Note: the PDK is modified. The flow below ran on IHP SG13G2 with a modified .lib file, in which the cells' delays, pin capacitances and power were randomly rescaled. The results are therefore not those of the original IHP SG13G2. The other PDK files (.lef, .gds, wire RC) are unchanged.

## config.mk

```make
export PLATFORM = ihp-sg13g2
export DESIGN_NAME = winograd_input_tile_fetcher_flat
export DESIGN_NICKNAME = d
export VERILOG_FILES = /design/src/rtl/winograd_input_tile_fetcher_if.sv /design/src/rtl/winograd_input_tile_fetcher.sv /design/src/flat_wrapper.sv
export SDC_FILE = /design/constraint.sdc
export NUM_CORES = 1
export LEC_CHECK = 0
export ABC_AREA = 1
export BUFFER_PORTS_ARGS = -buffer_cell sg13g2_buf_2
export CORE_ASPECT_RATIO = 1.75
export CORE_UTILIZATION = 45
export DETAILED_ROUTE_END_ITERATION = 10
export LIB_FILES = /design/modified/sg13g2_stdcell_typ_1p20V_25C.lib
export PLACE_DENSITY = 0.75
export REMOVE_ABC_BUFFERS = 1
export SYNTH_ARGS = -nofsm -noshare
export SYNTH_HDL_FRONTEND = slang
export SYNTH_SLANG_ARGS = --single-unit
```

## constraint.sdc

```tcl
create_clock -name clk -period 36.5 [get_ports clk]
set_clock_uncertainty 0.15 [all_clocks]
set_input_delay 3.65 -clock clk [delete_from_list [all_inputs] [get_ports clk]]
set_output_delay 3.65 -clock clk [all_outputs]
set_load 0.02 [all_outputs]
```

## src/rtl/winograd_input_tile_fetcher_if.sv

```systemverilog
// PE input-tile bus: a 6x6 signed tile plus its map index bounds, offered
// under a valid/ready handshake. master = tile fetcher, slave = PE.
interface winograd_input_tile_fetcher_if #(
  parameter int unsigned DIM_W = 9
);
  logic signed [7:0] tile_data [0:35];
  logic              tile_valid;
  logic              tile_ready;
  logic [DIM_W-1:0]  low_width_index;
  logic [DIM_W-1:0]  high_width_index;
  logic [DIM_W-1:0]  low_height_index;
  logic [DIM_W-1:0]  high_height_index;

  modport master (
    output tile_data,
    output tile_valid,
    output low_width_index,
    output high_width_index,
    output low_height_index,
    output high_height_index,
    input  tile_ready
  );

  modport slave (
    input  tile_data,
    input  tile_valid,
    input  low_width_index,
    input  high_width_index,
    input  low_height_index,
    input  high_height_index,
    output tile_ready
  );
endinterface

```

## src/rtl/winograd_input_tile_fetcher.sv

```systemverilog
// Winograd input-tile fetcher: walks a single-channel feature map in an 8-bit
// SRAM, gathers 6x6 tiles at stride 4 (zero-filled outside the map) and hands
// each one to a PE over the tile bus.
module winograd_input_tile_fetcher #(
  parameter int unsigned ADDR_W = 16,
  parameter int unsigned DIM_W  = 9
) (
  input  logic                          clk,
  input  logic                          reset,
  input  logic                          start,
  input  logic [ADDR_W-1:0]             base_addr,
  input  logic [DIM_W-1:0]              fm_width,
  input  logic [DIM_W-1:0]              fm_height,
  output logic                          mem_rd_en,
  output logic [ADDR_W-1:0]             mem_addr,
  input  logic signed [7:0]             mem_rd_data,
  winograd_input_tile_fetcher_if.master tile,
  output logic                          busy,
  output logic                          done
);

  // Coordinates reach 4*ty+5, so two bits wider than a dimension.
  localparam int unsigned CW    = DIM_W + 2;
  // r*W + c needs CW + DIM_W bits.
  localparam int unsigned OFF_W = 2 * DIM_W + 2;

  typedef enum logic [2:0] {StIdle, StFetch, StDrain, StEmit, StDone} state_e;

  state_e             state_q;
  logic [ADDR_W-1:0]  base_q;
  logic [DIM_W-1:0]   w_q, h_q;
  logic [DIM_W-1:0]   tx_q, ty_q;
  logic [5:0]         k_q;
  logic [2:0]         rr_q, cc_q;   // k_q / 6 and k_q % 6, tracked incrementally
  logic [5:0]         k_dly;
  logic               zero_dly;
  logic               wr_dly;

  logic [DIM_W:0]     tiles_x, tiles_y;
  logic               last_x, last_y;
  logic [CW-1:0]      org_x, org_y, row, col;
  logic [CW-1:0]      hi_w_cand, hi_h_cand, w_max, h_max;
  logic               in_bounds;
  logic [OFF_W-1:0]   offset;

  assign tiles_x = ({1'b0, w_q} + (DIM_W+1)'(3)) >> 2;
  assign tiles_y = ({1'b0, h_q} + (DIM_W+1)'(3)) >> 2;
  assign last_x  = ({1'b0, tx_q} + (DIM_W+1)'(1)) >= tiles_x;
  assign last_y  = ({1'b0, ty_q} + (DIM_W+1)'(1)) >= tiles_y;

  assign org_x     = {tx_q, 2'b00};
  assign org_y     = {ty_q, 2'b00};
  assign row       = org_y + CW'(rr_q);
  assign col       = org_x + CW'(cc_q);
  assign in_bounds = (row < CW'(h_q)) && (col < CW'(w_q));

  // Offset kept wide; only the final base add wraps to the address width.
  assign offset    = OFF_W'(row) * OFF_W'(w_q) + OFF_W'(col);
  assign mem_rd_en = (state_q == StFetch) && in_bounds;
  assign mem_addr  = mem_rd_en ? base_q + ADDR_W'(offset) : '0;

  assign hi_w_cand = org_x + CW'(5);
  assign hi_h_cand = org_y + CW'(5);
  assign w_max     = CW'(w_q) - CW'(1);
  assign h_max     = CW'(h_q) - CW'(1);

  // Read-data capture: the element issued last cycle lands in its tile slot.
  always_ff @(posedge clk or posedge reset) begin
    if (reset) begin
      wr_dly   <= 1'b0;
      zero_dly <= 1'b0;
      k_dly    <= '0;
      for (int i = 0; i < 36; i++) begin
        tile.tile_data[i] <= '0;
      end
    end else begin
      wr_dly   <= (state_q == StFetch);
      zero_dly <= !in_bounds;
      k_dly    <= k_q;
      if (wr_dly) begin
        tile.tile_data[k_dly] <= zero_dly ? 8'sd0 : mem_rd_data;
      end
    end
  end

  // Control FSM with registered handshake, index and status outputs.
  always_ff @(posedge clk or posedge reset) begin
    if (reset) begin
      state_q                <= StIdle;
      base_q                 <= '0;
      w_q                    <= '0;
      h_q                    <= '0;
      tx_q                   <= '0;
      ty_q                   <= '0;
      k_q                    <= '0;
      rr_q                   <= '0;
      cc_q                   <= '0;
      tile.tile_valid        <= 1'b0;
      tile.low_width_index   <= '0;
      tile.high_width_index  <= '0;
      tile.low_height_index  <= '0;
      tile.high_height_index <= '0;
      busy                   <= 1'b0;
      done                   <= 1'b0;
    end else begin
      unique case (state_q)
        StIdle: begin
          if (start) begin
            base_q <= base_addr;
            w_q    <= fm_width;
            h_q    <= fm_height;
            tx_q   <= '0;
            ty_q   <= '0;
            k_q    <= '0;
            rr_q   <= '0;
            cc_q   <= '0;
            busy   <= 1'b1;
            if (fm_width == '0 || fm_height == '0) begin
              state_q <= StDone;
              done    <= 1'b1;
            end else begin
              state_q <= StFetch;
            end
          end
        end
        StFetch: begin
          if (k_q == 6'd35) begin
            state_q <= StDrain;
          end else begin
            k_q <= k_q + 6'd1;
            if (cc_q == 3'd5) begin
              cc_q <= '0;
              rr_q <= rr_q + 3'd1;
            end else begin
              cc_q <= cc_q + 3'd1;
            end
          end
        end
        // Last element's read data arrives during this cycle.
        StDrain: begin
          state_q                <= StEmit;
          tile.tile_valid        <= 1'b1;
          tile.low_width_index   <= DIM_W'(org_x);
          tile.high_width_index  <= DIM_W'((hi_w_cand < w_max) ? hi_w_cand : w_max);
          tile.low_height_index  <= DIM_W'(org_y);
          tile.high_height_index <= DIM_W'((hi_h_cand < h_max) ? hi_h_cand : h_max);
        end
        StEmit: begin
          if (tile.tile_ready) begin
            tile.tile_valid <= 1'b0;
            k_q             <= '0;
            rr_q            <= '0;
            cc_q            <= '0;
            if (!last_x) begin
              tx_q    <= tx_q + 1'b1;
              state_q <= StFetch;
            end else if (!last_y) begin
              tx_q    <= '0;
              ty_q    <= ty_q + 1'b1;
              state_q <= StFetch;
            end else begin
              state_q <= StDone;
              done    <= 1'b1;
            end
          end
        end
        StDone: begin
          done    <= 1'b0;
          busy    <= 1'b0;
          state_q <= StIdle;
        end
        default: begin
          state_q <= StIdle;
        end
      endcase
    end
  end

endmodule
```

## src/flat_wrapper.sv

```systemverilog
// flat-port wrapper written by rule: the top's interface ports become plain ports
module winograd_input_tile_fetcher_flat 
#(
  parameter int unsigned ADDR_W = 16,
  parameter int unsigned DIM_W  = 9
)
  (clk, reset, start, base_addr, fm_width, fm_height, mem_rd_en, mem_addr, mem_rd_data, busy, done, tile_tile_data, tile_tile_valid, tile_low_width_index, tile_high_width_index, tile_low_height_index, tile_high_height_index, tile_tile_ready);
  winograd_input_tile_fetcher_if #(.DIM_W(DIM_W)) tile_i ();
  input  logic clk;
  input  logic reset;
  input  logic start;
  input  logic [ADDR_W-1:0] base_addr;
  input  logic [DIM_W-1:0] fm_width;
  input  logic [DIM_W-1:0] fm_height;
  output logic mem_rd_en;
  output logic [ADDR_W-1:0] mem_addr;
  input  logic signed [7:0] mem_rd_data;
  output logic busy;
  output logic done;
  output wire logic [$bits(tile_i.tile_data)-1:0] tile_tile_data;
  output wire logic [$bits(tile_i.tile_valid)-1:0] tile_tile_valid;
  output wire logic [$bits(tile_i.low_width_index)-1:0] tile_low_width_index;
  output wire logic [$bits(tile_i.high_width_index)-1:0] tile_high_width_index;
  output wire logic [$bits(tile_i.low_height_index)-1:0] tile_low_height_index;
  output wire logic [$bits(tile_i.high_height_index)-1:0] tile_high_height_index;
  input wire logic [$bits(tile_i.tile_ready)-1:0] tile_tile_ready;
  assign tile_tile_data = {>>{tile_i.tile_data}};
  assign tile_tile_valid = tile_i.tile_valid;
  assign tile_low_width_index = tile_i.low_width_index;
  assign tile_high_width_index = tile_i.high_width_index;
  assign tile_low_height_index = tile_i.low_height_index;
  assign tile_high_height_index = tile_i.high_height_index;
  assign tile_i.tile_ready = tile_tile_ready;
  winograd_input_tile_fetcher #(.ADDR_W(ADDR_W), .DIM_W(DIM_W)) u_core (.clk(clk), .reset(reset), .start(start), .base_addr(base_addr), .fm_width(fm_width), .fm_height(fm_height), .mem_rd_en(mem_rd_en), .mem_addr(mem_addr), .mem_rd_data(mem_rd_data), .tile(tile_i), .busy(busy), .done(done));
endmodule
```

## ihp-sg13g2_excerpts/config.mk

```make
# From ihp-sg13g2/config.mk (excerpt)
# The design's config.mk overrides what is set with ?=.
export DONT_USE_CELLS += \
sg13g2_lgcp_1 \
sg13g2_sighold \
sg13g2_slgcp_1 \
sg13g2_dfrbp_2
export MIN_ROUTING_LAYER    ?= Metal2
export MAX_ROUTING_LAYER    ?= Metal5
```

## ihp-sg13g2_excerpts/tech.lef

```lef
# From ihp-sg13g2/lef/sg13g2_tech.lef (excerpt)
LAYER Metal1
  TYPE ROUTING ;
  DIRECTION HORIZONTAL ;
  PITCH 0.42 ;
  WIDTH 0.16 ;
END Metal1
LAYER Metal2
  TYPE ROUTING ;
  DIRECTION VERTICAL ;
  PITCH 0.48 ;
  WIDTH 0.20 ;
END Metal2
LAYER Metal3
  TYPE ROUTING ;
  DIRECTION HORIZONTAL ;
  PITCH 0.42 ;
  WIDTH 0.20 ;
END Metal3
LAYER Metal4
  TYPE ROUTING ;
  DIRECTION VERTICAL ;
  PITCH 0.48 ;
  WIDTH 0.20 ;
END Metal4
LAYER Metal5
  TYPE ROUTING ;
  DIRECTION HORIZONTAL ;
  PITCH 0.42 ;
  WIDTH 0.20 ;
END Metal5
# From ihp-sg13g2/lef/sg13g2_stdcell.lef (excerpt)
SITE CoreSite
  CLASS CORE ;
  SIZE 0.48 BY 3.78 ;
END CoreSite
```

## ihp-sg13g2_excerpts/setRC.tcl

```tcl
# From ihp-sg13g2/setRC.tcl (excerpt)
# kohm/um and pF/um, for estimates until the routed wires are extracted.
set_layer_rc -layer Metal2 -resistance 2.53519E-03 -capacitance 1.69121E-04
set_layer_rc -layer Metal3 -resistance 1.54329E-03 -capacitance 1.82832E-04
set_layer_rc -layer Metal4 -resistance 6.31424E-04 -capacitance 1.66454E-04
set_layer_rc -layer Metal5 -resistance 6.84051E-04 -capacitance 8.57431E-05
set_wire_rc -signal -resistance 2.07259E-03 -capacitance 1.73072E-04
set_wire_rc -clock -resistance 2.48603E-03 -capacitance 1.44812E-04
```

## ihp-sg13g2_excerpts/modified/cells.lib

```liberty
/* Modified .lib (not the original IHP SG13G2 values) */
/* An excerpt, not the whole library; the values are the modified ones that the flow read. Cells:
   for some kinds of gate, the type with the most total area after synthesis of run 1. Some cells of
   the worst setup path after layout of run 1 are included. Delay tables are given for some arcs of
   that path, cut to the rows and columns near its slews and loads. Of an arc's conditions, only
   those that set its delay on the path are kept. The other tables are samples, cut to their first
   index points. Other cells, attributes and tables are omitted. */
/* /design/modified/sg13g2_stdcell_typ_1p20V_25C.lib (modified) */
library (sg13g2_stdcell_typ_1p20V_25C) {
  delay_model : table_lookup;
  capacitive_load_unit (1,pf);
  leakage_power_unit : "1pW";
  time_unit : "1ns";
  voltage_unit : "1V";
  input_threshold_pct_fall : 50;
  input_threshold_pct_rise : 50;
  nom_voltage : 1.2;
  output_threshold_pct_fall : 50;
  output_threshold_pct_rise : 50;
  slew_lower_threshold_pct_fall : 20;
  slew_lower_threshold_pct_rise : 20;
  slew_upper_threshold_pct_fall : 80;
  slew_upper_threshold_pct_rise : 80;
  power_lut_template (POWER_7x7ds1) {
    variable_1 : input_transition_time;
    variable_2 : total_output_net_capacitance;
  }
  lu_table_template (TIMING_DELAY_7x7ds1) {
    variable_1 : input_net_transition;
    variable_2 : total_output_net_capacitance;
  }
  power_lut_template (passive_POWER_7x1ds1) {
    variable_1 : input_transition_time;
  }
  cell (sg13g2_a21oi_1) {
    area : 9.072;
    cell_leakage_power : 95.0159;
    pin (Y) {
      direction : "output";
      function : "!((A1*A2)+B1)";
      max_capacitance : 0.3;
      timing () {
        related_pin : "B1";
        timing_sense : negative_unate;
        timing_type : combinational;
        when : "(A1 * !A2)";
        cell_rise (TIMING_DELAY_7x7ds1) {
          index_1 ("0.0186, 0.0966");
          index_2 ("0.0234, 0.039, 0.0648");
          values ( \
            "0.275717, 0.416113, 0.647528", \
            "0.330334, 0.471115, 0.703243" \
          );
        }
      }
      internal_power () {
        related_pin : "B1";
        rise_power (POWER_7x7ds1) {
          index_1 ("0.0186, 0.0966");
          index_2 ("0.001, 0.0234, 0.039");
          values ( \
            "0.00412294, 0.00494555, 0.00486967", \
            "0.00401366, 0.00448802, 0.00457632" \
          );
        }
      }
    }
    pin (A1) {
      direction : "input";
      capacitance : 0.00370712;
    }
    pin (A2) {
      direction : "input";
      capacitance : 0.00375087;
    }
    pin (B1) {
      direction : "input";
      capacitance : 0.0035403;
    }
  }
  cell (sg13g2_and2_1) {
    area : 9.072;
    cell_leakage_power : 210.543;
    pin (X) {
      direction : "output";
      function : "(A*B)";
      max_capacitance : 0.3;
      timing () {
        related_pin : "A";
        timing_sense : positive_unate;
        timing_type : combinational;
        cell_rise (TIMING_DELAY_7x7ds1) {
          index_1 ("0.0186, 0.0966, 0.174");
          index_2 ("0.001, 0.0234, 0.039");
          values ( \
            "0.0921535, 0.187764, 0.248511", \
            "0.136897, 0.233861, 0.294502", \
            "0.166259, 0.264371, 0.325327" \
          );
        }
      }
    }
    pin (A) {
      direction : "input";
      capacitance : 0.0030765;
    }
    pin (B) {
      direction : "input";
      capacitance : 0.00306871;
    }
  }
  cell (sg13g2_buf_1) {
    area : 7.2576;
    cell_leakage_power : 125.761;
    pin (X) {
      direction : "output";
      function : "A";
      max_capacitance : 0.3;
    }
    pin (A) {
      direction : "input";
      capacitance : 0.00321401;
    }
  }
  cell (sg13g2_buf_2) {
    area : 9.072;
    pin (X) {
      direction : "output";
      function : "A";
      max_capacitance : 0.6;
      timing () {
        related_pin : "A";
        timing_sense : positive_unate;
        timing_type : combinational;
        cell_rise (TIMING_DELAY_7x7ds1) {
          index_1 ("0.0966, 0.174");
          index_2 ("0.001, 0.0468");
          values ( \
            "0.188887, 0.33274", \
            "0.237821, 0.384667" \
          );
        }
      }
    }
    pin (A) {
      direction : "input";
      capacitance : 0.00371935;
    }
  }
  cell (sg13g2_dfrbpq_1) {
    area : 48.9888;
    cell_leakage_power : 520.726;
    pin (Q) {
      direction : "output";
      function : "IQ";
      max_capacitance : 0.3;
      timing () {
        related_pin : "CLK";
        timing_sense : non_unate;
        timing_type : rising_edge;
        cell_rise (TIMING_DELAY_7x7ds1) {
          index_1 ("0.0186, 0.0966, 0.174");
          index_2 ("0.0234, 0.039, 0.0648");
          values ( \
            "0.37443, 0.447634, 0.569094", \
            "0.438896, 0.512296, 0.633152", \
            "0.482073, 0.555454, 0.676291" \
          );
        }
      }
    }
    pin (CLK) {
      direction : "input";
      capacitance : 0.00332362;
      internal_power () {
        rise_power (passive_POWER_7x1ds1) {
          index_1 ("0.0186, 0.0966");
          values ( \
            "0.0166807, 0.0160974" \
          );
        }
      }
    }
    pin (D) {
      direction : "input";
      capacitance : 0.00170354;
    }
    pin (RESET_B) {
      direction : "input";
      capacitance : 0.00610399;
    }
    ff (IQ,IQN) {
      clear : "RESET_B'";
      clocked_on : "CLK";
      next_state : "D";
    }
  }
  cell (sg13g2_inv_1) {
    area : 5.4432;
    cell_leakage_power : 57.9629;
    pin (Y) {
      direction : "output";
      function : "!(A)";
      max_capacitance : 0.3;
    }
    pin (A) {
      direction : "input";
      capacitance : 0.00341227;
    }
  }
  cell (sg13g2_inv_2) {
    area : 7.2576;
    pin (Y) {
      direction : "output";
      function : "!(A)";
      max_capacitance : 0.6;
      timing () {
        related_pin : "A";
        timing_sense : negative_unate;
        timing_type : combinational;
        cell_fall (TIMING_DELAY_7x7ds1) {
          index_1 ("0.174, 0.3294, 0.6408");
          index_2 ("0.001, 0.0468, 0.078");
          values ( \
            "0.0489769, 0.172357, 0.222998", \
            "0.0614834, 0.230139, 0.295275", \
            "0.0784279, 0.315529, 0.403999" \
          );
        }
      }
    }
    pin (A) {
      direction : "input";
      capacitance : 0.00675311;
    }
  }
  cell (sg13g2_mux2_1) {
    area : 18.144;
    cell_leakage_power : 337.484;
    pin (X) {
      direction : "output";
      function : "(!S*A0)+(S*A1)";
      max_capacitance : 0.3;
      timing () {
        related_pin : "A0";
        timing_sense : positive_unate;
        timing_type : combinational;
        cell_rise (TIMING_DELAY_7x7ds1) {
          index_1 ("0.0186, 0.0966, 0.174");
          index_2 ("0.001, 0.0234");
          values ( \
            "0.105757, 0.200291", \
            "0.153296, 0.248276", \
            "0.185647, 0.281822" \
          );
        }
      }
    }
    pin (A0) {
      direction : "input";
      capacitance : 0.00375374;
    }
    pin (A1) {
      direction : "input";
      capacitance : 0.00389422;
    }
    pin (S) {
      direction : "input";
      capacitance : 0.00681792;
    }
  }
  cell (sg13g2_nand2_1) {
    area : 7.2576;
    cell_leakage_power : 115.369;
    pin (Y) {
      direction : "output";
      function : "!(A*B)";
      max_capacitance : 0.3;
      timing () {
        related_pin : "A";
        timing_sense : negative_unate;
        timing_type : combinational;
        cell_fall (TIMING_DELAY_7x7ds1) {
          index_1 ("0.3294, 0.6408");
          index_2 ("0.001, 0.0234");
          values ( \
            "0.138334, 0.426877", \
            "0.179675, 0.563943" \
          );
        }
      }
    }
    pin (A) {
      direction : "input";
      capacitance : 0.0031168;
    }
    pin (B) {
      direction : "input";
      capacitance : 0.00321637;
    }
  }
  cell (sg13g2_nor2_1) {
    area : 7.2576;
    cell_leakage_power : 63.8511;
    pin (Y) {
      direction : "output";
      function : "!(A+B)";
      max_capacitance : 0.3;
      timing () {
        related_pin : "B";
        timing_sense : negative_unate;
        timing_type : combinational;
        cell_fall (TIMING_DELAY_7x7ds1) {
          index_1 ("0.0966, 0.174, 0.3294");
          index_2 ("0.001, 0.0234");
          values ( \
            "0.049244, 0.13655", \
            "0.0621797, 0.175739", \
            "0.0785109, 0.234337" \
          );
        }
      }
      internal_power () {
        related_pin : "B";
        rise_power (POWER_7x7ds1) {
          index_1 ("0.0186, 0.0966");
          index_2 ("0.001, 0.0234, 0.039");
          values ( \
            "0.00356407, 0.00423069, 0.00423469", \
            "0.00343097, 0.00382655, 0.00388322" \
          );
        }
      }
    }
    pin (A) {
      direction : "input";
      capacitance : 0.00349678;
    }
    pin (B) {
      direction : "input";
      capacitance : 0.00335692;
    }
  }
  cell (sg13g2_o21ai_1) {
    area : 9.072;
    cell_leakage_power : 106.378;
    pin (Y) {
      direction : "output";
      function : "!((A1+A2)*B1)";
      max_capacitance : 0.3;
      timing () {
        related_pin : "A1";
        timing_sense : negative_unate;
        timing_type : combinational;
        cell_rise (TIMING_DELAY_7x7ds1) {
          index_1 ("0.0186, 0.0966");
          index_2 ("0.001, 0.0234, 0.039");
          values ( \
            "0.0741941, 0.248226, 0.367392", \
            "0.105837, 0.284196, 0.403676" \
          );
        }
      }
    }
    pin (A1) {
      direction : "input";
      capacitance : 0.00468645;
    }
    pin (A2) {
      direction : "input";
      capacitance : 0.00464343;
    }
    pin (B1) {
      direction : "input";
      capacitance : 0.00446139;
    }
  }
  cell (sg13g2_or2_1) {
    area : 9.072;
    cell_leakage_power : 172.343;
    pin (X) {
      direction : "output";
      function : "(A+B)";
      max_capacitance : 0.3;
      timing () {
        related_pin : "A";
        timing_sense : positive_unate;
        timing_type : combinational;
        cell_rise (TIMING_DELAY_7x7ds1) {
          index_1 ("0.0186, 0.0966");
          index_2 ("0.001, 0.0234, 0.039");
          values ( \
            "0.0992054, 0.21532, 0.291762", \
            "0.164614, 0.281649, 0.358185" \
          );
        }
      }
    }
    pin (A) {
      direction : "input";
      capacitance : 0.00345625;
    }
    pin (B) {
      direction : "input";
      capacitance : 0.00321597;
    }
  }
  cell (sg13g2_tielo) {
    area : 7.2576;
    cell_leakage_power : 54.3771;
    pin (L_LO) {
      direction : "output";
      function : "0";
    }
  }
  cell (sg13g2_xnor2_1) {
    area : 14.5152;
    cell_leakage_power : 251.249;
    pin (Y) {
      direction : "output";
      function : "!(A^B)";
      max_capacitance : 0.3;
      timing () {
        related_pin : "B";
        timing_sense : non_unate;
        timing_type : combinational;
        cell_rise (TIMING_DELAY_7x7ds1) {
          index_1 ("0.174, 0.3294");
          index_2 ("0.0648, 0.108");
          values ( \
            "0.5494, 0.82811", \
            "0.630728, 0.909839" \
          );
        }
      }
    }
    pin (A) {
      direction : "input";
      capacitance : 0.00685858;
    }
    pin (B) {
      direction : "input";
      capacitance : 0.00620774;
    }
  }
}
```

The following results are with the modified .lib, not the original.
; ---- Use of the excerpt's cells after synthesis of run 1
[synth_cells_by_type]
columns = lib_cell, n, total_area_um2
row1 = dfrbpq_1, 396, 19399.6
row2 = nor2_1, 589, 4274.7
row3 = a21oi_1, 359, 3256.8
row4 = xnor2_1, 143, 2075.7
row5 = inv_1, 242, 1317.3
row6 = nand2_1, 161, 1168.5
row7 = buf_1, 147, 1066.9
row8 = o21ai_1, 99, 898.1
row9 = and2_1, 12, 108.9
row10 = mux2_1, 5, 90.7
row11 = inv_2, 8, 58.1
row12 = buf_2, 5, 45.4
row13 = or2_1, 2, 18.1
row14 = tielo, 1, 7.3
row15 = other types (18), 351, 4083.0
row16 = all cells, 2520, 37869.0

; ---- Cell delays on the worst setup path of the routed design of run 1
; With extracted wires. A load is pins plus wire; the timer also models wire resistance, so a delay can differ from the table's value at that load.
[layout_launch]
path_type = register -> output
launch_clock_arrival_ns = 0.7535
[layout_arcs]
columns = lib_cell, pins, edge_in_out, input_wire_delay_ns, in_slew_ns, fanout, output_load_pF, cell_delay_ns
row1 = dfrbpq_1, CLK->Q, rise->rise, 0.0000, 0.0611, 8, 0.0542, 0.5539
row2 = nand2_1, A->Y, rise->fall, 0.0004, 0.3778, 1, 0.0068, 0.2236
row3 = xnor2_1, B->Y, fall->rise, 0.0001, 0.1774, 7, 0.0658, 0.5554
row4 = inv_2, A->Y, rise->fall, 0.0017, 0.6233, 5, 0.0464, 0.3068
row5 = nand2_1, A->Y, fall->rise, 0.0015, 0.2332, 2, 0.0119, 0.1982
row6 = nor2_1, A->Y, rise->fall, 0.0001, 0.1871, 1, 0.0041, 0.0928
row7 = a21oi_1, B1->Y, fall->rise, 0.0000, 0.0605, 4, 0.0320, 0.3822
row8 = xnor2_1, A->Y, rise->fall, 0.0010, 0.4406, 1, 0.0042, 0.1757
row9 = nor2b_1, A->Y, fall->rise, 0.0000, 0.1002, 4, 0.0229, 0.2299
row10 = nor2_1, A->Y, rise->fall, 0.0002, 0.2340, 1, 0.0040, 0.1005
row11 = nor2b_1, A->Y, fall->rise, 0.0000, 0.0676, 2, 0.0132, 0.1441
row12 = nor2_1, B->Y, rise->fall, 0.0001, 0.1467, 1, 0.0039, 0.0712
row13 = (+14 left out), -, -, -, -, -, -, -
row14 = nor2b_2, A->Y, fall->rise, 0.0000, 0.0392, 2, 0.0125, 0.0812
row15 = nor2b_2, A->Y, rise->fall, 0.0001, 0.0792, 4, 0.0181, 0.0725
row16 = nor3_2, C->Y, fall->rise, 0.0002, 0.0522, 2, 0.0163, 0.1440
row17 = nor2b_2, A->Y, rise->fall, 0.0002, 0.1640, 3, 0.0168, 0.0959
row18 = nor2b_2, A->Y, fall->rise, 0.0001, 0.0670, 1, 0.0080, 0.0747
row19 = nor2b_2, A->Y, rise->fall, 0.0001, 0.0653, 2, 0.0105, 0.0531
row20 = nor2b_2, A->Y, fall->rise, 0.0001, 0.0382, 2, 0.0121, 0.0794
row21 = nor2b_2, A->Y, rise->fall, 0.0001, 0.0772, 2, 0.0082, 0.0529
row22 = nor2_1, B->Y, fall->rise, 0.0001, 0.0346, 1, 0.0083, 0.0957
row23 = nor2_2, B->Y, rise->fall, 0.0001, 0.1007, 1, 0.0070, 0.0596
row24 = nor3_2, C->Y, fall->rise, 0.0000, 0.0610, 1, 0.0058, 0.0925
row25 = buf_2, A->X, rise->rise, 0.0001, 0.1177, 1, 0.0257, 0.2799
[layout_path_end]
arrival_time_ns = 6.5756
required_ns = 32.7000
setup_slack_ns = 26.1244

The following results are with the modified .lib, not the original.
==> qor.yml, run 1 <==
status: "complete, no violations"
finalCritPeriodShare_pct: 28.4
h-tree-depth: 3
finalSetupViolations: 0
hold_violations: 0
wl_per_cell_um: 32.1
hp-class: "reg -> reg"
initialDrtViolationCount: 1425
drv_cap: 0
cp.depth: 37
slew_violations: 0
postCtsHoldBufs: 0
fin_nets: 3066
cp_data_required_time_ns: 32.70
wl_um: 97000
max-clock-path-buffers: 3
drv_fanout: 0
num_rows: 101
cts_resized: 0
ff_latch_area_mm2: 0.0194
tns_ns: 0
wl_metal4_um: 6150
cts_tree: "done"
startpoint_type: "flop"
final.min_clock_period_ns: 10.38
multi_input_area_mm2: 0.0158
vias: 19300
num_io_pins: 390
reg2reg_depth: 20
reg2reg_to: "u_core.ty_q[1]$_DFFE_PP0P_"
layout_common_cells: "589 x nor2_1, 396 x dfrbpq_1, 385 x buf_2, 359 x a21oi_1, 242 x inv_1"
grt_max_degree: 9
cts-root-buf: "buf_16"
die_w_um: 254
critical_path.endpoint: "mem_addr[15]"
slowest_delay_ns: 0.56
rsz0062_at_grt: "no"
ys_ff_latch: 396
synthToLayoutAreaGrowth_pct: 17.8
synth_cell_types: 32
drive_gt1_share_pct: 17.1
syn_inst: 2520
vdd_drop_max_v: 0.000875
placement.cell_area_mm2: 0.0417
nWellTaps: 0
power_leakage_nw: 2600
antenna_found_initial: 0
end_kind: "output pin"
r2r-start: "u_core.w_q[0]$_DFFE_PP0P_"
clkLatencyLatePin_ns: 0.77
initial_core_util_pct: 45.3
grt_pass1_wl_um: 143000
vias_per_cell: 6.36
clkTransAtPathRegs_ns: 0.06
grt_pass1_vias: 18400
tightest_slew_ns: 1.19
n_antenna_cell: 0
max-slew-margin-rel_pct: 52.5
critPathKind: "reg -> out"
cts_sinks: 396
ant_nets: 0
cts_buffers: 59
die_h_um: 419
synth_area_mm2: 0.0379
design_area_mm2: 0.0446
synth.avg_cell_area_um2: 15.0
worstPathArrival_ns: 6.58
slowest_stage: "xnor2_1"
fmaxAchievable_mhz: 96.4
dieArea_mm2: 0.106
power_density_mw_per_mm2: 55.6
gp_congestion: 0.625
cp_common_cell: "nor2b_2"
top_layer: "Metal5"
drt_pass1_iterations: 5
grt_usage_pct: 11.6
grt_overflow: 0
core_mm2: 0.0836
postCtsSetupRepairBufs: 0
critPathLaunch: "u_core.ty_q[0]$_DFFE_PP0P_"
critPathBufInv: 4
final_common_cell: "nor2_1"
rrSetupSlack_ns: 32.10
dp_hpwl_um: 78400
io_buffers: 385
yosys_warnings: 1
wirelength_metal2_um: 48100
cp_max_fo: 8
path_delay_family: "simple AND/OR/NAND/NOR gates"
route.metal3.wl_um: 42700
ys_seq_area_share_pct: 51.2
fillerInstances: 4650
drc: 0
-- cells in the mapped netlist (all sizes together) --
library cell  number  share of area [%]
a21oi            361                8.7
tielo              1              0.019
buf              160                3.3
nor2             610                 12
a21o              26               0.87
nor4               7               0.20
nand3             17               0.41
nor3              88                2.4
nand2            165                3.2
and2              12               0.29
or2                2              0.048
inv              251                3.7
dfrbpq           396                 51
xor2              58                2.2
xnor2            143                5.5
a221oi            22               0.84
nor2b             55                1.4
a22oi             31               0.89
nand2b            10               0.24
mux2               5               0.24
and4               1              0.038
o21ai             99                2.4
-- registers in the layout, summed over array words and instances, names as in the netlist, 6 cells and up --
name / cells
u_core.tx_q: 7
u_core.tile.high_width_index: 9
u_core.w_q: 9
u_core.h_q: 9
u_core.tile.high_height_index: 9
u_core.tile.tile_data: 288
u_core.base_q: 16
u_core.tile.low_width_index: 7
u_core.k_q: 6
u_core.ty_q: 9
u_core.tile.low_height_index: 7
u_core.k_dly: 6
-- worst min-delay path by stage --
stage / from / to / slack [ns] / cells after the start
after floorplan: u_core.k_q[4]$_DFFE_PP0P_ / u_core.k_dly[4]$_DFF_PP0_ / 0.19 / 0
after global placement: u_core.k_q[4]$_DFFE_PP0P_ / u_core.k_dly[4]$_DFF_PP0_ / 0.20 / 0
after detailed placement: u_core.k_q[4]$_DFFE_PP0P_ / u_core.k_dly[4]$_DFF_PP0_ / 0.21 / 0
after CTS: u_core.k_q[4]$_DFFE_PP0P_ / u_core.k_dly[4]$_DFF_PP0_ / 0.23 / 0
after global routing: u_core.k_q[4]$_DFFE_PP0P_ / u_core.k_dly[4]$_DFF_PP0_ / 0.25 / 0
final: u_core.k_q[4]$_DFFE_PP0P_ / u_core.k_dly[4]$_DFF_PP0_ / 0.23 / 0
-- cells by family after synthesis --
| family | count (synthesis) | share of synthesized area, % |
|---|---|---|
| xor+xnor | 201 | 7.70 |
| simple gates | 967 | 20.2 |
| buf+inv | 411 | 6.98 |
| mux | 5 | 0.240 |
| other cells | 1 | 0.0192 |
| compound gates | 539 | 13.7 |
| flops | 396 | 51.2 |
-- stage by stage --
| step | hold slack [ns] | worst slack, ns | total power, W | utilization, % | cells |
|---|---|---|---|---|---|
| 6_report | 0.231 | 26.12 | 0.00248 | 53.4 | 3025 |
| 5_1_grt | 0.252 | 25.47 | 0.00258 | 53.4 | 3025 |
| 4_1_cts | 0.235 | 26.02 | 0.00248 | 53.4 | 3025 |
| 3_5_place_dp | 0.206 | 26.93 | 0.00202 | 49.9 | 2959 |
| 3_3_place_gp | 0.202 | 27.18 | 0.00200 | 49.9 | 2959 |
| 2_1_floorplan | 0.191 | 22.25 | 0.00180 | - | 2363 |
-- where the power goes --
part           internal, W  total (W)  switching (W)
sequential         0.00104    0.00110      0.0000601
clock             0.000305   0.000468       0.000161
combinational     0.000395   0.000915       0.000520
total              0.00174    0.00248       0.000741
-- routing by layer --
metal | track usage [%] | vias to the layer above
Metal5 | 0 | -
Metal3 | 17.7 | 700
Metal2 | 28.6 | 9141
Metal1 | - | 9403
Metal4 | 1.35 | 10
-- layout make-up --
type | count | share of cell area [%]
clock buffer | 65 | 6.61
clock inverter | 1 | 0.0244
multi-input combinational | 1712 | 35.5
sequential | 396 | 43.5
inverter | 251 | 3.11
tie | 4 | 0.0651
timing repair buffer | 596 | 11.3
Note: power is estimated with default switching activity, not from simulation.
==> run 2, diff against run 1 <==
ABC_AREA = 0   (was 1)
PLACE_DENSITY = 0.74   (was 0.75)
clock period = 9.88 ns   (was 36.5 ns; I/O delays follow)
The following results are with the modified .lib, not the original.
==> run 2 against run 1 <==
Net effect:
- die area is 11% higher
- via count is 5.3% higher
- register-to-register slack worse by 28 ns
- sequential cell count stayed put
- critical path type unchanged
- highest routed layer unchanged
==> qor.yml, run 2 <==
ys_ff_latch: 396
final_common_cell: "dfrbpq_1"
critPathKind: "reg -> out"
worstPathArrival_ns: 8.03
die_w_um: 268
dp_hpwl_um: 89200
cts-root-buf: "buf_16"
cts_resized: 0
fmaxAchievable_mhz: 109
vias_per_cell: 6.95
synth_top_area_cell: "dfrbpq_1"
max-slew-margin-rel_pct: 30.1
synth_top_cell_area_share_pct: 45.5
startpoint_type: "flop"
status: "complete, no violations"
synth.most_common_cell: "dfrbpq_1"
finalCritPeriodShare_pct: 92.7
synth_cell_types: 40
grt_overflow: 0
design_area_mm2: 0.0483
synthTopCellsByCount: "396 x dfrbpq_1, 353 x mux2_1, 204 x nand2_1"
grt_pass1_wl_um: 159000
wl_um: 109000
cp_max_fo: 8
clkLatencyLatePin_ns: 0.77
fin_nets: 2957
fillerInstances: 5092
drt_pass1_iterations: 5
core_mm2: 0.0940
grt_max_degree: 9
synth.avg_cell_area_um2: 17.1
vias: 20300
power_density_mw_per_mm2: 173
drv_cap: 0
wl_metal4_um: 8960
layout_common_cells: "396 x dfrbpq_1, 386 x buf_2, 353 x mux2_1, 225 x buf_1, 204 x nand2_1"
die_h_um: 442
end_kind: "output pin"
hold_slack_ns: 0.314
dieArea_mm2: 0.118
num_rows: 107
ys_seq_area_share_pct: 45.5
hp-class: "reg -> reg"
grt_pass1_vias: 19200
grt_usage_pct: 11.8
wirelength_metal2_um: 55100
route.metal3.wl_um: 45200
synth_area_mm2: 0.0427
drive_gt1_share_pct: 16.6
vdd_drop_max_v: 0.00254
cp_data_required_time_ns: 8.74
syn_inst: 2493
power_leakage_nw: 3110
cts_buffers: 59
max-clock-path-buffers: 3
tightest_slew_ns: 1.75
initial_core_util_pct: 45.4
rrSetupSlack_ns: 4.30
cts_tree: "done"
placement.cell_area_mm2: 0.0453
hold_violations: 0
io_buffers: 385
final_cell_count_no_fill: 2916
gp_congestion: 0.696
antenna_found_initial: 0
synth-main-ff-cell: "dfrbpq_1"
h-tree-depth: 3
dp.cells: 2847
n_antenna_cell: 0
wl_per_cell_um: 37.5
rsz0062_at_grt: "no"
top_regs: "u_core.tile.tile_data (288), u_core.base_q (16)"
top_register: "u_core.tile.tile_data"
slew_violations: 0
clkTransAtPathRegs_ns: 0.07
largest_reg_flops: 288
yosys_warnings: 1
tns_ns: 0
nWellTaps: 0
num_io_pins: 390
drv_fanout: 0
ant_nets: 0
initialDrtViolationCount: 1699
final.min_clock_period_ns: 9.16
drc: 0
ys_top_cells_by_area: "dfrbpq_1 45%, mux2_1 15%, xnor2_1 5.0%"
synthToLayoutAreaGrowth_pct: 13.3
finalSetupViolations: 0
cts_sinks: 396
[run 2: cell families (layout without fill, tap and decap cells)]
group / after synthesis / in the layout / synth area share [%]
mux: 353 / 353 / 15.0
flops: 396 / 396 / 45.5
buf+inv: 308 / 728 / 6.42
simple gates: 795 / 795 / 16.0
xor+xnor: 197 / 197 / 6.70
other cells: 1 / 4 / 0.0170
compound gates: 443 / 443 / 10.4
[run 2: timing repair]
item / in CTS / in global routing
setup endpoints to repair: 0 / 2
endpoints found under the hold margin: 0 / 0
setup buffers: 0 / 3
hold buffers: 0 / 0
[run 2: final cells by class]
type | instances | area (µm²) | area share, %
multi-input combinational | 1788 | 20500 | 42.5
sequential | 396 | 19400 | 40.1
timing repair buffer | 611 | 5130 | 10.6
clock buffer | 65 | 2950 | 6.10
inverter | 51 | 281 | 0.582
tie | 4 | 29.0 | 0.0601
clock inverter | 1 | 10.9 | 0.0225
[run 2: final timing paths]
kind | start | endpoint | depth (start not counted)
worst min-delay path | u_core.k_q[5]$_DFFE_PP0P_ | u_core.k_dly[5]$_DFF_PP0_ | 0
max in group asynchronous | reset | u_core.tile.tile_data[9]$_DFFE_PP0P_ | 7
worst max-delay path | u_core.rr_q[2]$_DFFE_PP0P_ | mem_addr[14] | 23
worst max register to register | u_core.ty_q[1]$_DFFE_PP0P_ | u_core.tile.high_height_index[7]$_DFFE_PP0P_ | 19
worst min register to register | u_core.k_q[5]$_DFFE_PP0P_ | u_core.k_dly[5]$_DFF_PP0_ | 0
min in group asynchronous | reset | u_core.k_q[5]$_DFFE_PP0P_ | 3
[run 2: per-stage QoR]
| step | utilization [%] | worst slack [ns] | power [W] |
|---|---|---|---|
| after floorplan | - | -1.71 | 0.00597 |
| after global placement | 48.3 | 1.78 | 0.00659 |
| after detailed placement | 48.3 | 1.59 | 0.00666 |
| after CTS | 51.4 | 0.657 | 0.00832 |
| after global routing | 51.4 | 0.00567 | 0.00862 |
| final | 51.4 | 0.716 | 0.00834 |
[run 2: critical path: stages, from the launching register on]
cell and delay [ns]:
dfrbpq_1 0.43, buf_1 0.43, nand3_1 0.66, xnor2_1 0.52, buf_1 0.53, a221oi_1 0.30, or3_1 0.41, nand2_2 0.12
xor2_1 0.31, xnor2_1 0.19, xnor2_1 0.15, xnor2_1 0.23, or2_1 0.28, a21oi_2 0.17, a221oi_1 0.32, xnor2_1 0.15
or2_1 0.27, a221oi_1 0.64, o21ai_1 0.28, a21oi_2 0.23, a21oi_2 0.15, xnor2_1 0.15, nor2_2 0.07, buf_2 0.25
[run 2: layer usage]
layer | up-vias | track usage [%] | share of wire, %
Metal4 | 4 | 1.60 | 8.2
Metal3 | 967 | 16.8 | 41
Metal2 | 9645 | 30.3 | 50
Metal5 | - | 0 | 0.0055
Metal1 | 9650 | - | -
[run 2: power breakdown]
group / total (W) / switching [W] / internal, W
clock network: 0.00172 / 0.000590 / 0.00112
registers: 0.00415 / 0.000240 / 0.00391
logic: 0.00247 / 0.00137 / 0.00110
total: 0.00834 / 0.00220 / 0.00614
==> run 3, diff against run 2 <==
CAP_MARGIN = 25   (was not set)
CTS_BUF_LIST = sg13g2_buf_4 sg13g2_buf_8   (was not set)
The following results are with the modified .lib, not the original.
==> run 3 against run 2 <==
Net effect:
- via count shrank 0.31%
- die area is the same
- combinational power is essentially flat
- final cell count is essentially flat
- global-route usage down 0.087 points
- non-clock buffer count rose by 1
- largest cell class unchanged
- design area decreased by 2.9%
- register-to-register slack worse by 0.14 ns
- wire length decreased by 0.55%
==> qor.yml, run 3 (synthesis results as in run 2) <==
p_switching_w: 0.00208
dp.cells: 2847
top_regs: "u_core.tile.tile_data (288), u_core.base_q (16)"
cts-root-buf: "buf_8"
power_leakage_nw: 3130
initial_core_util_pct: 45.4
wl_um: 109000
dieArea_mm2: 0.118
cts_tree: "done"
initialDrtViolationCount: 1606
pwr-share-comb_pct: 32.3
die_w_um: 268
cp_data_required_time_ns: 8.74
core_mm2: 0.0940
wl_per_cell_um: 37.2
vias: 20200
path_delay_family: "compound AO/OA/AOI/OAI gates"
cp_max_fo: 8
p_sw_share_pct: 27.2
fillerInstances: 5252
grt.metal4_usage_pct: 1.51
worstPathArrival_ns: 8.05
crit_chain: "buf_1 > xor2_1 > buf_1 > nand3_1 > nand4_1 > nand4_1 > nand3_1 > nand3_1 > nand3_1 > a221oi_1 > a221oi_1 > o21ai_1 > a21o_2 > a21oi_2 > nor3_1 > nor4_2 > a221oi_1 > buf_2 > o21ai_1 > a21oi_1 > o21ai_1 > xnor2_1 > nor2_1 > buf_2"
grt_pass1_vias: 19200
top_register: "u_core.tile.tile_data"
reg2reg_depth: 19
rrSetupSlack_ns: 4.16
postCtsHoldBufs: 0
min_from: "base_addr[11]"
synthToLayoutAreaGrowth_pct: 10.0
grt_pass1_wl_um: 158000
drc: 0
final_common_cell: "dfrbpq_1"
final.min_clock_period_ns: 9.18
min_to: "u_core.base_q[11]$_DFFE_PP0P_"
hold_violations: 0
slowest_stage: "a221oi_1"
max-clock-path-buffers: 3
slowest_delay_ns: 0.59
drv_cap: 0
fin_nets: 2958
dp_hpwl_um: 89200
antenna_found_initial: 0
status: "complete, no violations"
pwr-share-clk_pct: 13.7
p_total_w: 0.00766
grt_overflow: 0
grt_use_metal3_pct: 16.8
critPathKind: "reg -> out"
num_io_pins: 390
max-slew-margin-rel_pct: 29.6
largest_reg_flops: 288
grt_max_degree: 9
cts_sinks: 396
n_antenna_cell: 0
num_rows: 107
drv_fanout: 0
gr-max-usage-layer: "Metal2"
drt_pass1_iterations: 5
rsz0062_at_grt: "no"
finalSetupViolations: 0
fin_util_pct: 50.0
finalCritPeriodShare_pct: 93.0
r2r-start: "u_core.ty_q[1]$_DFFE_PP0P_"
h-tree-depth: 3
critPathBufInv: 4
die_h_um: 442
cts_buffers: 59
drive_gt1_share_pct: 16.7
cp_common_cell: "nand3_1"
startpoint_type: "flop"
clkLatencyLatePin_ns: 0.85
metal2_usage_pct: 29.9
fmaxAchievable_mhz: 109
whs_path_depth: 2
internal_power_w: 0.00557
cts_resized: 0
grt_usage_pct: 11.7
reg2reg_to: "u_core.tile.high_height_index[7]$_DFFE_PP0P_"
ant_nets: 0
tightest_slew_ns: 1.76
power_density_mw_per_mm2: 163
layout_common_cells: "396 x dfrbpq_1, 387 x buf_2, 353 x mux2_1, 225 x buf_1, 204 x nand2_1"
vdd_drop_max_v: 0.00257
nWellTaps: 0
seqPwrFrac_pct: 54.0
clkTransAtPathRegs_ns: 0.10
hp-class: "in -> reg"
io_buffers: 385
gp_congestion: 0.696
final_cell_count_no_fill: 2918
end_kind: "output pin"
vias_per_cell: 6.92
slew_violations: 0
[run 3: timing repair]
| item | 4_1_cts | 5_1_grt |
|---|---|---|
| endpoints found under the hold margin | 0 | 0 |
| endpoints found under the setup margin | 0 | 2 |
| setup buffers | 0 | 4 |
[run 3: metrics by stage]
stage | instance area, µm² | setup TNS [ns] | setup slack [ns] | hold slack (ns)
final | 46900 | 0 | 0.697 | 0.280
after CTS | 46900 | 0 | 0.567 | 0.212
after floorplan | 40200 | -677.01 | -1.71 | 0.249
after detailed placement | 45300 | 0 | 1.59 | 0.285
after global routing | 46900 | 0 | 0.0116 | 0.173
after global placement | 45300 | 0 | 1.78 | 0.283
[run 3: layer usage]
layer / wire, µm / up-vias / part of all wire, %
Metal1: - / 9639 / -
Metal2: 54400 / 9628 / 50
Metal3: 45100 / 921 / 42
Metal4: 9020 / 16 / 8.3
Metal5: 83 / - / 0.076
[run 3: final cells by class]
| cell class | count | area, µm² | share of cell area, % |
|---|---|---|---|
| Tie cell | 4 | 29.0 | 0.0618 |
| Inverter | 51 | 281 | 0.599 |
| Clock buffer | 66 | 1560 | 3.32 |
| Multi-Input combinational cell | 1788 | 20500 | 43.7 |
| Sequential cell | 396 | 19400 | 41.3 |
| Clock inverter | 1 | 5.44 | 0.0116 |
| Timing Repair Buffer | 612 | 5140 | 11.0 |
[run 3: how the worst max path moves through the flow]
stage                          startpoint                      endpoint  slack, ns  cells after the start
6_report       u_core.ty_q[0]$_DFFE_PP0P_                  mem_addr[15]       0.70                     24
2_1_floorplan                       reset  u_core.base_q[0]$_DFFE_PP0P_      -1.71                      1
5_1_grt        u_core.rr_q[2]$_DFFE_PP0P_                  mem_addr[15]       0.01                     24
3_3_place_gp   u_core.rr_q[2]$_DFFE_PP0P_                  mem_addr[15]       1.78                     23
4_1_cts        u_core.rr_q[2]$_DFFE_PP0P_                  mem_addr[14]       0.57                     22
3_5_place_dp   u_core.ty_q[0]$_DFFE_PP0P_                  mem_addr[14]       1.59                     23
[run 3: power by group through the flow]
stage | clock network (W) | registers (W) | logic [W]
4_1_cts | 0.00105 | 0.00413 | 0.00246
6_report | 0.00105 | 0.00413 | 0.00247
2_1_floorplan | 0 | 0.00443 | 0.00154
5_1_grt | 0.00111 | 0.00416 | 0.00266
3_5_place_dp | 0 | 0.00421 | 0.00245
3_3_place_gp | 0 | 0.00420 | 0.00239
